===== config.mk =====
export PLATFORM = ihp-sg13g2
export DESIGN_NAME = multiplier_3_flat
export DESIGN_NICKNAME = d
export VERILOG_FILES = /design/src/rtl/multiplier_3_if.sv /design/src/rtl/multiplier_3.sv /design/src/flat_wrapper.sv
export SDC_FILE = /design/constraint.sdc
export NUM_CORES = 1
export LEC_CHECK = 0
export BUFFER_PORTS_ARGS = -buffer_cell sg13g2_buf_2
export CAP_MARGIN = 30
export CORE_UTILIZATION = 30
export DETAILED_ROUTE_END_ITERATION = 10
export GPL_TIMING_DRIVEN = 0
export MAX_ROUTING_LAYER = Metal4
export PLACE_DENSITY_LB_ADDON = 0.25
export SYNTH_ARGS = -nofsm -noshare
export SYNTH_HDL_FRONTEND = slang
export SYNTH_SLANG_ARGS = --single-unit
export TNS_END_PERCENT = 5

===== constraint.sdc =====
create_clock -name clk -period 6.4 [get_ports clk]
set_input_delay 0.64 -clock clk [delete_from_list [all_inputs] [get_ports clk]]
set_output_delay 0.64 -clock clk [all_outputs]
set_load 0.01 [all_outputs]

===== src/rtl/multiplier_3_if.sv =====
// Start/ready handshake bundle for the sequential signed 8x8 multiplier.
// The master drives the request and operands; the slave returns the product and ready.
interface multiplier_3_if;
    logic        start;
    logic [7:0]  A;
    logic [7:0]  B;
    logic [15:0] Product;
    logic        ready;

    modport master (output start, output A, output B, input Product, input ready);
    modport slave  (input start, input A, input B, output Product, output ready);
endinterface


===== src/rtl/multiplier_3.sv =====
// Sequential signed 8x8 shift-add multiplier: captures operands on an accepted start,
// runs 8 iterations (LSB first, sign bit subtracts) and publishes the 16-bit product.
module multiplier_3 (
    input  logic           clk,
    input  logic           rst_n,
    multiplier_3_if.slave  bus
);

    typedef enum logic [0:0] {
        IDLE = 1'b0,
        BUSY = 1'b1
    } state_t;

    state_t      state_q, state_d;
    logic [2:0]  cnt_q, cnt_d;
    logic [7:0]  mcand_q, mcand_d;
    logic [7:0]  mplier_q, mplier_d;
    logic [15:0] acc_q, acc_d;
    logic [15:0] product_q, product_d;
    logic        ready_q, ready_d;
    logic [15:0] partial_s;
    logic [15:0] acc_step_s;

    // Iteration datapath: one partial product per cycle; weight of bit 7 is negative.
    always_comb begin
        partial_s  = {{8{mcand_q[7]}}, mcand_q} << cnt_q;
        acc_step_s = acc_q;
        if (mplier_q[cnt_q]) begin
            if (cnt_q == 3'd7) begin
                acc_step_s = acc_q - partial_s;
            end else begin
                acc_step_s = acc_q + partial_s;
            end
        end else begin
            acc_step_s = acc_q;
        end
    end

    // Next-state and register updates; operands are only looked at on the accepting edge.
    always_comb begin
        state_d   = state_q;
        cnt_d     = cnt_q;
        mcand_d   = mcand_q;
        mplier_d  = mplier_q;
        acc_d     = acc_q;
        product_d = product_q;
        ready_d   = ready_q;
        case (state_q)
            IDLE: begin
                if (bus.start) begin
                    mcand_d  = bus.A;
                    mplier_d = bus.B;
                    acc_d    = 16'h0000;
                    cnt_d    = 3'd0;
                    state_d  = BUSY;
                    ready_d  = 1'b0;
                end else begin
                    state_d  = IDLE;
                end
            end
            BUSY: begin
                acc_d = acc_step_s;
                if (cnt_q == 3'd7) begin
                    product_d = acc_step_s;
                    cnt_d     = 3'd0;
                    state_d   = IDLE;
                    ready_d   = 1'b1;
                end else begin
                    cnt_d     = cnt_q + 3'd1;
                end
            end
            default: begin
                state_d = IDLE;
                cnt_d   = 3'd0;
                acc_d   = 16'h0000;
                ready_d = 1'b1;
            end
        endcase
    end

    // State register; an asynchronous reset aborts any multiply in flight.
    always_ff @(posedge clk or negedge rst_n) begin
        if (!rst_n) begin
            state_q   <= IDLE;
            cnt_q     <= 3'd0;
            mcand_q   <= 8'h00;
            mplier_q  <= 8'h00;
            acc_q     <= 16'h0000;
            product_q <= 16'h0000;
            ready_q   <= 1'b1;
        end else begin
            state_q   <= state_d;
            cnt_q     <= cnt_d;
            mcand_q   <= mcand_d;
            mplier_q  <= mplier_d;
            acc_q     <= acc_d;
            product_q <= product_d;
            ready_q   <= ready_d;
        end
    end

    assign bus.Product = product_q;
    assign bus.ready   = ready_q;

endmodule


===== src/flat_wrapper.sv =====
// flat-port wrapper written by rule: the top's interface ports become plain ports
module multiplier_3_flat 
  (clk, rst_n, bus_start, bus_A, bus_B, bus_Product, bus_ready);
  multiplier_3_if bus_i ();
  input  logic clk;
  input  logic rst_n;
  input wire logic [$bits(bus_i.start)-1:0] bus_start;
  input wire logic [$bits(bus_i.A)-1:0] bus_A;
  input wire logic [$bits(bus_i.B)-1:0] bus_B;
  output wire logic [$bits(bus_i.Product)-1:0] bus_Product;
  output wire logic [$bits(bus_i.ready)-1:0] bus_ready;
  assign bus_i.start = bus_start;
  assign bus_i.A = bus_A;
  assign bus_i.B = bus_B;
  assign bus_Product = bus_i.Product;
  assign bus_ready = bus_i.ready;
  multiplier_3 u_core (.clk(clk), .rst_n(rst_n), .bus(bus_i));
endmodule

==> reports/qor.yml, run 1 <==
routing:
  wirelength_mm: 15.5
  drt_iter0_drc: 181
  viasPerCell: 6.51
  vias: 3498
  wl_per_cell_um: 28.9
  drcViolationCount: 0
  firstDrtPassIters: 4
  postRouteAntennaNets: 0
  wl_metal2_mm: 7.68
  metal4_length_um: 642
  dr_wl_metal3_mm: 7.22
place:
  hpwl_mm: 12.4
  place_ws_ns: 3.01
  routabilityCongestion: 0.597
  port_buffers: 35
sta:
  skew_ns: 0.00650
  final_hold_viol_count: 0
  setup_tns_ns: 0
  drv_fanout: 0
  grt_setup_unrepaired: "false"
  period_minus_slack_ns: 3.43
  slew_headroom_pct: 83.2
  fmaxAchievable_mhz: 292
  min_period_over_period_pct: 53.6
  tightestPinTransition_ns: 0.421
  setup_viol: 0
  final.setup.worst_slack_ns: 2.97
  drv_slew: 0
grt:
  antenna_found_initial: 0
  grt_pass1_vias: 3572
  grt-ovfl-total: 0
  track_usage_pct: 8.54
  grt_max_degree: 9
  grt_pass1_wl_mm: 24.3
yosys:
  synth.distinct_cells: 37
  synthCells: 458
  synth_comb_area_leader: "simple AND/OR/NAND/NOR gates"
  synth_ff_type: "dfrbpq_1"
  ys_ff_latch: 53
  synth_largest_area_cell: "dfrbpq_1"
  synth_xor_area_share_pct: 6.72
  synth_area_mm2: 0.00691
  yosys-top-cells-area: "dfrbpq_1 (38%), mux2_1 (6.8%), o21ai_1 (6.0%), xnor2_1 (5.0%), nand2_1 (4.3%)"
  synth_mux_area_share_pct: 10.7
  yosysTopAreaCellShare_pct: 37.6
  yosysWarnings: 1
  syn_nets: 477
  syn_area_per_cell_um2: 15.1
  synth-simple-area-share_pct: 24.4
  synth-compound-area-share_pct: 14.1
  seq_area_frac_synth_pct: 37.6
critical_path:
  rr_endpoint: "u_core.acc_q[15]$_DFFE_PN0P_"
  arrival_ns: 3.48
  worst_setup_path_end_kind: "flip-flop"
  path_max_fanout: 8
  reg2regPathDepth: 19
  crit_chain: "buf_16 -> buf_4 -> buf_1 -> buf_2 -> buf_1 -> mux4_1 -> mux2_1 -> nor2_1 -> xor2_1 -> mux2_1 -> nor2_1 -> and3_1 -> a21oi_1 -> a22oi_1 -> nand4_1 -> and3_1 -> o21ai_1 -> a21o_1 -> nand3_1"
  rrSetupSlack_ns: 2.97
  criticalPathCategory: "flip-flop to flip-flop"
  start_kind: "flip-flop"
  slowest_stage: "mux4_1"
  worstPathRequired_ns: 6.45
  slowest_delay_ns: 0.36
  regToRegStartpoint: "u_core.cnt_q[0]$_DFFE_PN0P_"
cts:
  postCtsSetupBuffers: 0
  htreeDepth: 3
  clk_pin_slew_ns: 0.04
  holdBufCountCts: 0
  clk_root_buffer_cell: "buf_8"
  cts_sinks: 53
  clockBufferDepth: 2
  cts_resized: 0
  cts_tree: "done"
  clock_latency_ns: 0.18
  numCtsBuffers: 9
layout:
  final_util_pct: 34.5
  layout.nets: 555
  layout_common_cells: "buf_1 (54), dfrbpq_1 (53), o21ai_1 (46)"
  layout_commonest_cell: "buf_1"
  n_antenna_cell: 0
  syn2layout_area_growth_pct: 11.3
  drive_above_1_share_pct: 11.5
  fillCellCount: 1480
outcome:
  status: "complete, no violations"
floorplan:
  rows: 39
  die_x_um: 187
  core_area_mm2: 0.0223
  n_tap_cell: 0
  start_util_pct: 31.0
  die_h_um: 187
  io_pins: 36
  die_area_mm2: 0.0349
min_path:
  min-delay-start: "u_core.bus.Product[5]$_DFFE_PN0P_"
  min_to: "u_core.bus.Product[5]$_DFFE_PN0P_"
  hold_path_depth: 2
  worstHoldPathType: "flip-flop to flip-flop"
job:
  maxCapViolCount: 0
==> routing by layer <==
| metal | global-route usage (%) | vias up | part of all wire, % |
|---|---|---|---|
| Metal3 | 10.3 | 103 | 46 |
| Metal2 | 14.4 | 1599 | 49 |
| Metal4 | 0.373 | 0 | 4.1 |
| Metal5 | - | - | 0 |
| Metal1 | - | 1796 | - |
==> state kept, by name, summed over array words and instances, names as in the netlist <==
name	cells
u_core.bus.ready	1
u_core.mplier_q	8
u_core.bus.Product	16
u_core.state_q	1
u_core.acc_q	16
u_core.cnt_q	3
u_core.mcand_q	8
==> critical path, delay by kind of cell (launching register included) <==
| kind | cells | cell delay, ns |
|---|---|---|
| multiplexers | 3 | 0.74 |
| AO/OA/AOI/OAI | 4 | 0.59 |
| XOR/XNOR | 1 | 0.11 |
| flip-flops | 1 | 0.21 |
| AND/OR/NAND/NOR | 6 | 0.87 |
| buffers and inverters | 5 | 0.76 |
==> kinds of logic after synthesis <==
logic type / count (synthesis)
simple gates: 188
mux: 33
xor+xnor: 32
flops: 53
compound gates: 99
buf+inv: 53
==> how the worst max path moves through the flow <==
stage	cells past startpoint	slack, ns	to	start
2_1_floorplan	19	3.81	u_core.acc_q[15]$_DFFE_PN0P_	u_core.cnt_q[0]$_DFFE_PN0P_
3_3_place_gp	17	3.49	u_core.acc_q[15]$_DFFE_PN0P_	u_core.cnt_q[0]$_DFFE_PN0P_
3_5_place_dp	19	3.01	u_core.acc_q[15]$_DFFE_PN0P_	u_core.cnt_q[0]$_DFFE_PN0P_
4_1_cts	19	2.99	u_core.acc_q[15]$_DFFE_PN0P_	u_core.cnt_q[0]$_DFFE_PN0P_
5_1_grt	19	2.70	u_core.acc_q[15]$_DFFE_PN0P_	u_core.cnt_q[0]$_DFFE_PN0P_
6_report	19	2.97	u_core.acc_q[15]$_DFFE_PN0P_	u_core.cnt_q[0]$_DFFE_PN0P_
==> stage by stage <==
stage | cell area [um^2] | std cells | hold WS [ns]
after CTS | 7690 | 537 | 0.288
after global routing | 7690 | 537 | 0.299
after floorplan | 6910 | 458 | 0.276
after detailed placement | 7460 | 525 | 0.276
after global placement | 7230 | 493 | 0.277
final | 7690 | 537 | 0.281
==> cells in the mapped netlist, types with 3 or more instances <==
cell,count
a21o_1,10
a21oi_1,28
a22oi_1,11
and2_1,12
and3_1,5
buf_1,22
buf_2,4
buf_4,3
dfrbpq_1,53
inv_1,19
mux2_1,26
mux4_1,7
nand2_1,41
nand2b_1,10
nand3_1,26
nand3b_1,3
nand4_1,7
nor2_1,37
nor2b_1,8
nor3_1,14
nor4_1,3
o21ai_1,46
or2_1,6
or3_1,9
xnor2_1,24
xor2_1,8
==> cell type report <==
type | count | area, um^2 | area share [%]
Buffer | 32 | 332 | 4.32
Timing Repair Buffer | 67 | 550 | 7.15
Clock buffer | 9 | 212 | 2.76
Sequential cell | 53 | 2600 | 33.8
Clock inverter | 3 | 16.3 | 0.212
Multi-Input combinational cell | 352 | 3860 | 50.2
Inverter | 21 | 122 | 1.58
Power of run 1 is not shown: default switching activity piles up to over one toggle a cycle in this logic, so the estimate is an artifact.
==> run 2, diff against run 1 <==
Clock period 6.4 ns to 3.1 ns, I/O delays scaled along.
==> reports/qor.yml, run 2 (synthesis gave the netlist of run 1 again) <==
routing:
  dr_wl_metal3_mm: 7.29
  vias: 3577
  metal4_length_um: 691
  drt_iter0_drc: 170
  wirelength_mm: 15.9
  wl_metal2_mm: 7.91
  drcViolationCount: 0
  wl_per_cell_um: 28.2
  viasPerCell: 6.35
  postRouteAntennaNets: 0
  firstDrtPassIters: 4
layout:
  layout_commonest_cell: "buf_1"
  fillCellCount: 1472
  layout.nets: 581
  design_area_mm2: 0.00800
  layout_common_cells: "buf_1 (68), dfrbpq_1 (52), buf_2 (46), o21ai_1 (46), nand2_1 (39)"
  syn2layout_area_growth_pct: 15.7
  n_antenna_cell: 0
  drive_above_1_share_pct: 15.6
floorplan:
  die_h_um: 187
  core_area_mm2: 0.0223
  die_area_mm2: 0.0349
  rows: 39
  die_x_um: 187
  start_util_pct: 31.0
  n_tap_cell: 0
  io_pins: 36
grt:
  grt_pass1_wl_mm: 24.4
  grt_pass1_vias: 3583
  antenna_found_initial: 0
  track_usage_pct: 8.57
  grt_max_degree: 9
  grt-ovfl-total: 0
job:
  maxCapViolCount: 0
critical_path:
  criticalPathCategory: "flip-flop to flip-flop"
  worstPathRequired_ns: 3.15
  arrival_ns: 2.98
  worst_setup_path_end_kind: "flip-flop"
  path_max_fanout: 8
  start_kind: "flip-flop"
cts:
  clockBufferDepth: 2
  holdBufCountCts: 0
  numCtsBuffers: 9
  clock_latency_ns: 0.18
  cts_sinks: 53
  clk_pin_slew_ns: 0.04
  htreeDepth: 3
  cts_tree: "done"
  clk_root_buffer_cell: "buf_8"
min_path:
  worstHoldPathType: "flip-flop to flip-flop"
outcome:
  status: "complete, no violations"
place:
  port_buffers: 35
  dpl_cell_area_mm2: 0.00746
  routabilityCongestion: 0.597
  hpwl_mm: 12.4
sta:
  drv_slew: 0
  period_minus_slack_ns: 2.93
  skew_ns: 0.00707
  setup_viol: 0
  fmaxAchievable_mhz: 341
  slew_headroom_pct: 85.7
  tightestPinTransition_ns: 0.359
  drv_fanout: 0
  final_hold_viol_count: 0
  min_period_over_period_pct: 94.5
## run 2: changes by cell type in the layout (fill, tap and decap cells not counted), sizes merged
cell  change
buf      +26
## run 2: final cells by class
type | instances | area, um^2 | area share [%]
Multi-Input combinational cell | 352 | 3920 | 49.0
Sequential cell | 53 | 2600 | 32.5
Timing Repair Buffer | 93 | 795 | 9.93
Buffer | 32 | 334 | 4.17
Clock buffer | 9 | 212 | 2.65
Inverter | 21 | 123 | 1.54
Clock inverter | 3 | 16.3 | 0.204
## run 2: path summary, 6_finish.rpt
kind | start | end | slack (ns) | depth (start not counted)
hold reg to reg | u_core.bus.Product[5]$_DFFE_PN0P_ | u_core.bus.Product[5]$_DFFE_PN0P_ | 0.28 | 2
setup reg to reg | u_core.cnt_q[0]$_DFFE_PN0P_ | u_core.acc_q[15]$_DFFE_PN0P_ | 0.17 | 22
setup / recovery | u_core.cnt_q[0]$_DFFE_PN0P_ | u_core.acc_q[15]$_DFFE_PN0P_ | 0.17 | 22
max in group asynchronous | rst_n | u_core.bus.Product[4]$_DFFE_PN0P_ | 1.94 | 4
hold / removal | u_core.bus.Product[5]$_DFFE_PN0P_ | u_core.bus.Product[5]$_DFFE_PN0P_ | 0.28 | 2
min in group asynchronous | rst_n | u_core.mcand_q[6]$_DFFE_PN0P_ | 0.55 | 2
## run 2: through the flow
| stage | cells | util (%) | TNS [ns] | hold WS [ns] | setup slack (ns) |
|---|---|---|---|---|---|
| 3_3_place_gp | 493 | 32.4 | 0 | 0.277 | 0.186 |
| 2_1_floorplan | 458 | - | 0 | 0.276 | 0.511 |
| 5_1_grt | 563 | 35.9 | -0.0571 | 0.274 | -0.0408 |
| 6_report | 563 | 35.9 | 0 | 0.281 | 0.170 |
| 4_1_cts | 541 | 34.7 | 0 | 0.279 | 0.0136 |
| 3_5_place_dp | 525 | 33.5 | -1.83 | 0.276 | -0.285 |
## run 2: critical path: stages (launching register included)
cell and delay (ns):
dfrbpq_1 0.21, buf_16 0.10, buf_4 0.09, buf_4 0.12, buf_2 0.12, buf_8 0.10, mux2_1 0.16, nor2_1 0.07
a22oi_1 0.11, mux2_1 0.14, or3_1 0.13, buf_2 0.11, o21ai_1 0.13, xnor2_1 0.13, a21oi_2 0.10, nor2_2 0.12
nand2b_1 0.12, or2_1 0.09, a22oi_1 0.07, or3_1 0.17, o21ai_1 0.20, a21o_1 0.16, nand3_1 0.06
## run 2: per-layer routing
metal,track usage (%),part of all wire [%]
Metal2,14.5,50
Metal3,10.3,46
Metal4,0.399,4.4
Metal5,-,0
## run 2: what timing repair did
item | CTS | global route
setup endpoints to repair | 10 | 10
setup buffers | 4 | 22
resized for setup | 6 | 21
pin swaps | 5 | 29
Power of run 2 is left out for the same reason.
==> run 3, diff against run 2 <==
Settings changed: GPL_TIMING_DRIVEN 0 to not set.
==> reports/qor.yml, run 3 (synthesis gave the netlist of run 1 again) <==
layout:
  n_antenna_cell: 0
  syn2layout_area_growth_pct: 9.82
  layout.nets: 546
  layout_commonest_cell: "dfrbpq_1"
  final_util_pct: 34.1
  final_cells: 528
  layout_common_cells: "dfrbpq_1 (50), buf_1 (47), o21ai_1 (46)"
  drive_above_1_share_pct: 13.1
cts:
  numCtsBuffers: 9
  clockBufferDepth: 2
  clk_pin_slew_ns: 0.03
  holdBufCountCts: 0
  clk_root_buffer_cell: "buf_8"
  htreeDepth: 3
  cts_sinks: 53
  clock_latency_ns: 0.18
  cts_tree: "done"
grt:
  track_usage_pct: 7.44
  grt_pass1_wl_mm: 22.0
  grt_pass1_vias: 3526
  grt_max_degree: 9
  antenna_found_initial: 0
  grt-ovfl-total: 0
floorplan:
  die_area_mm2: 0.0349
  die_h_um: 187
  die_x_um: 187
  core_area_mm2: 0.0223
  n_tap_cell: 0
  io_pins: 36
  rows: 39
  start_util_pct: 31.0
min_path:
  worstHoldPathType: "flip-flop to flip-flop"
sta:
  skew_ns: 0.00423
  min_period_over_period_pct: 91.9
  drv_fanout: 0
  period_minus_slack_ns: 2.85
  setup_viol: 0
  final_hold_viol_count: 0
  tightestPinTransition_ns: 0.354
  fmaxAchievable_mhz: 351
  drv_slew: 0
  slew_headroom_pct: 85.9
place:
  hpwl_mm: 10.7
  port_buffers: 35
  routabilityCongestion: 0.587
  dpl.cell_count: 505
routing:
  postRouteAntennaNets: 0
  dr_wl_metal3_mm: 5.97
  metal4_length_um: 214
  drcViolationCount: 0
  wirelength_mm: 13.5
  firstDrtPassIters: 4
  wl_metal2_mm: 7.36
  wl_per_cell_um: 25.7
  viasPerCell: 6.37
  drt_iter0_drc: 143
  vias: 3365
critical_path:
  worstPathRequired_ns: 3.16
  path_max_fanout: 7
  criticalPathCategory: "flip-flop to flip-flop"
  arrival_ns: 2.91
  worst_setup_path_end_kind: "flip-flop"
  start_kind: "flip-flop"
outcome:
  status: "complete, no violations"
job:
  maxCapViolCount: 0
## run 3: per-stage QoR
stage	hold WS [ns]	instance area (um^2)	setup WS, ns	setup TNS (ns)
after floorplan	0.276	6910	0.511	0
after global placement	0.277	7220	0.220	0
after detailed placement	0.276	7220	0.126	0
after CTS	0.284	7450	0.0933	0
after global routing	0.285	7590	-0.0121	-0.0140
final	0.283	7590	0.250	0
## run 3: layout make-up
class / count / area, um^2
Multi-Input combinational cell: 352 / 3900
Inverter: 21 / 122
Fill cell: 1497 / 14700
Timing Repair Buffer: 90 / 742
Clock inverter: 3 / 16.3
Sequential cell: 53 / 2600
Clock buffer: 9 / 212
## run 3: worst paths after layout
kind	start	endpoint	slack, ns	cells past startpoint
worst max-delay path	u_core.cnt_q[0]$_DFFE_PN0P_	u_core.acc_q[15]$_DFFE_PN0P_	0.25	18
worst min-delay path	u_core.bus.Product[9]$_DFFE_PN0P_	u_core.bus.Product[9]$_DFFE_PN0P_	0.28	2
worst max register to register	u_core.cnt_q[0]$_DFFE_PN0P_	u_core.acc_q[15]$_DFFE_PN0P_	0.25	18
worst min register to register	u_core.bus.Product[9]$_DFFE_PN0P_	u_core.bus.Product[9]$_DFFE_PN0P_	0.28	2
max in group asynchronous	rst_n	u_core.mcand_q[6]$_DFFE_PN0P_	1.90	4
min in group asynchronous	rst_n	u_core.acc_q[15]$_DFFE_PN0P_	0.38	1
## run 3: worst max-delay path, cell delays in order, from the launching register on
cell      delay, ns
dfrbpq_2       0.23
buf_2          0.15
mux2_1         0.20
mux4_1         0.26
nor2b_1        0.08
o21ai_1        0.06
buf_4          0.10
o21ai_1        0.08
a21oi_1        0.09
xnor2_1        0.18
nand2_1        0.13
nand4_1        0.16
a21oi_2        0.10
or4_1          0.14
a22oi_1        0.12
nor3_1         0.18
nand4_1        0.25
a21o_1         0.17
nand3_1        0.04
## run 3: what timing repair did
action / 4_1_cts / 5_1_grt
resized for setup: 0 / 15
setup buffers: 0 / 11
endpoints found under the setup margin: 0 / 10
## run 3: per-layer routing
layer   global-route usage, %  part of all wire (%)
Metal5                      -                     0
Metal3                   8.79                    44
Metal4                  0.142                   1.6
Metal2                   13.0                    54
Power of run 3 is left out for the same reason.
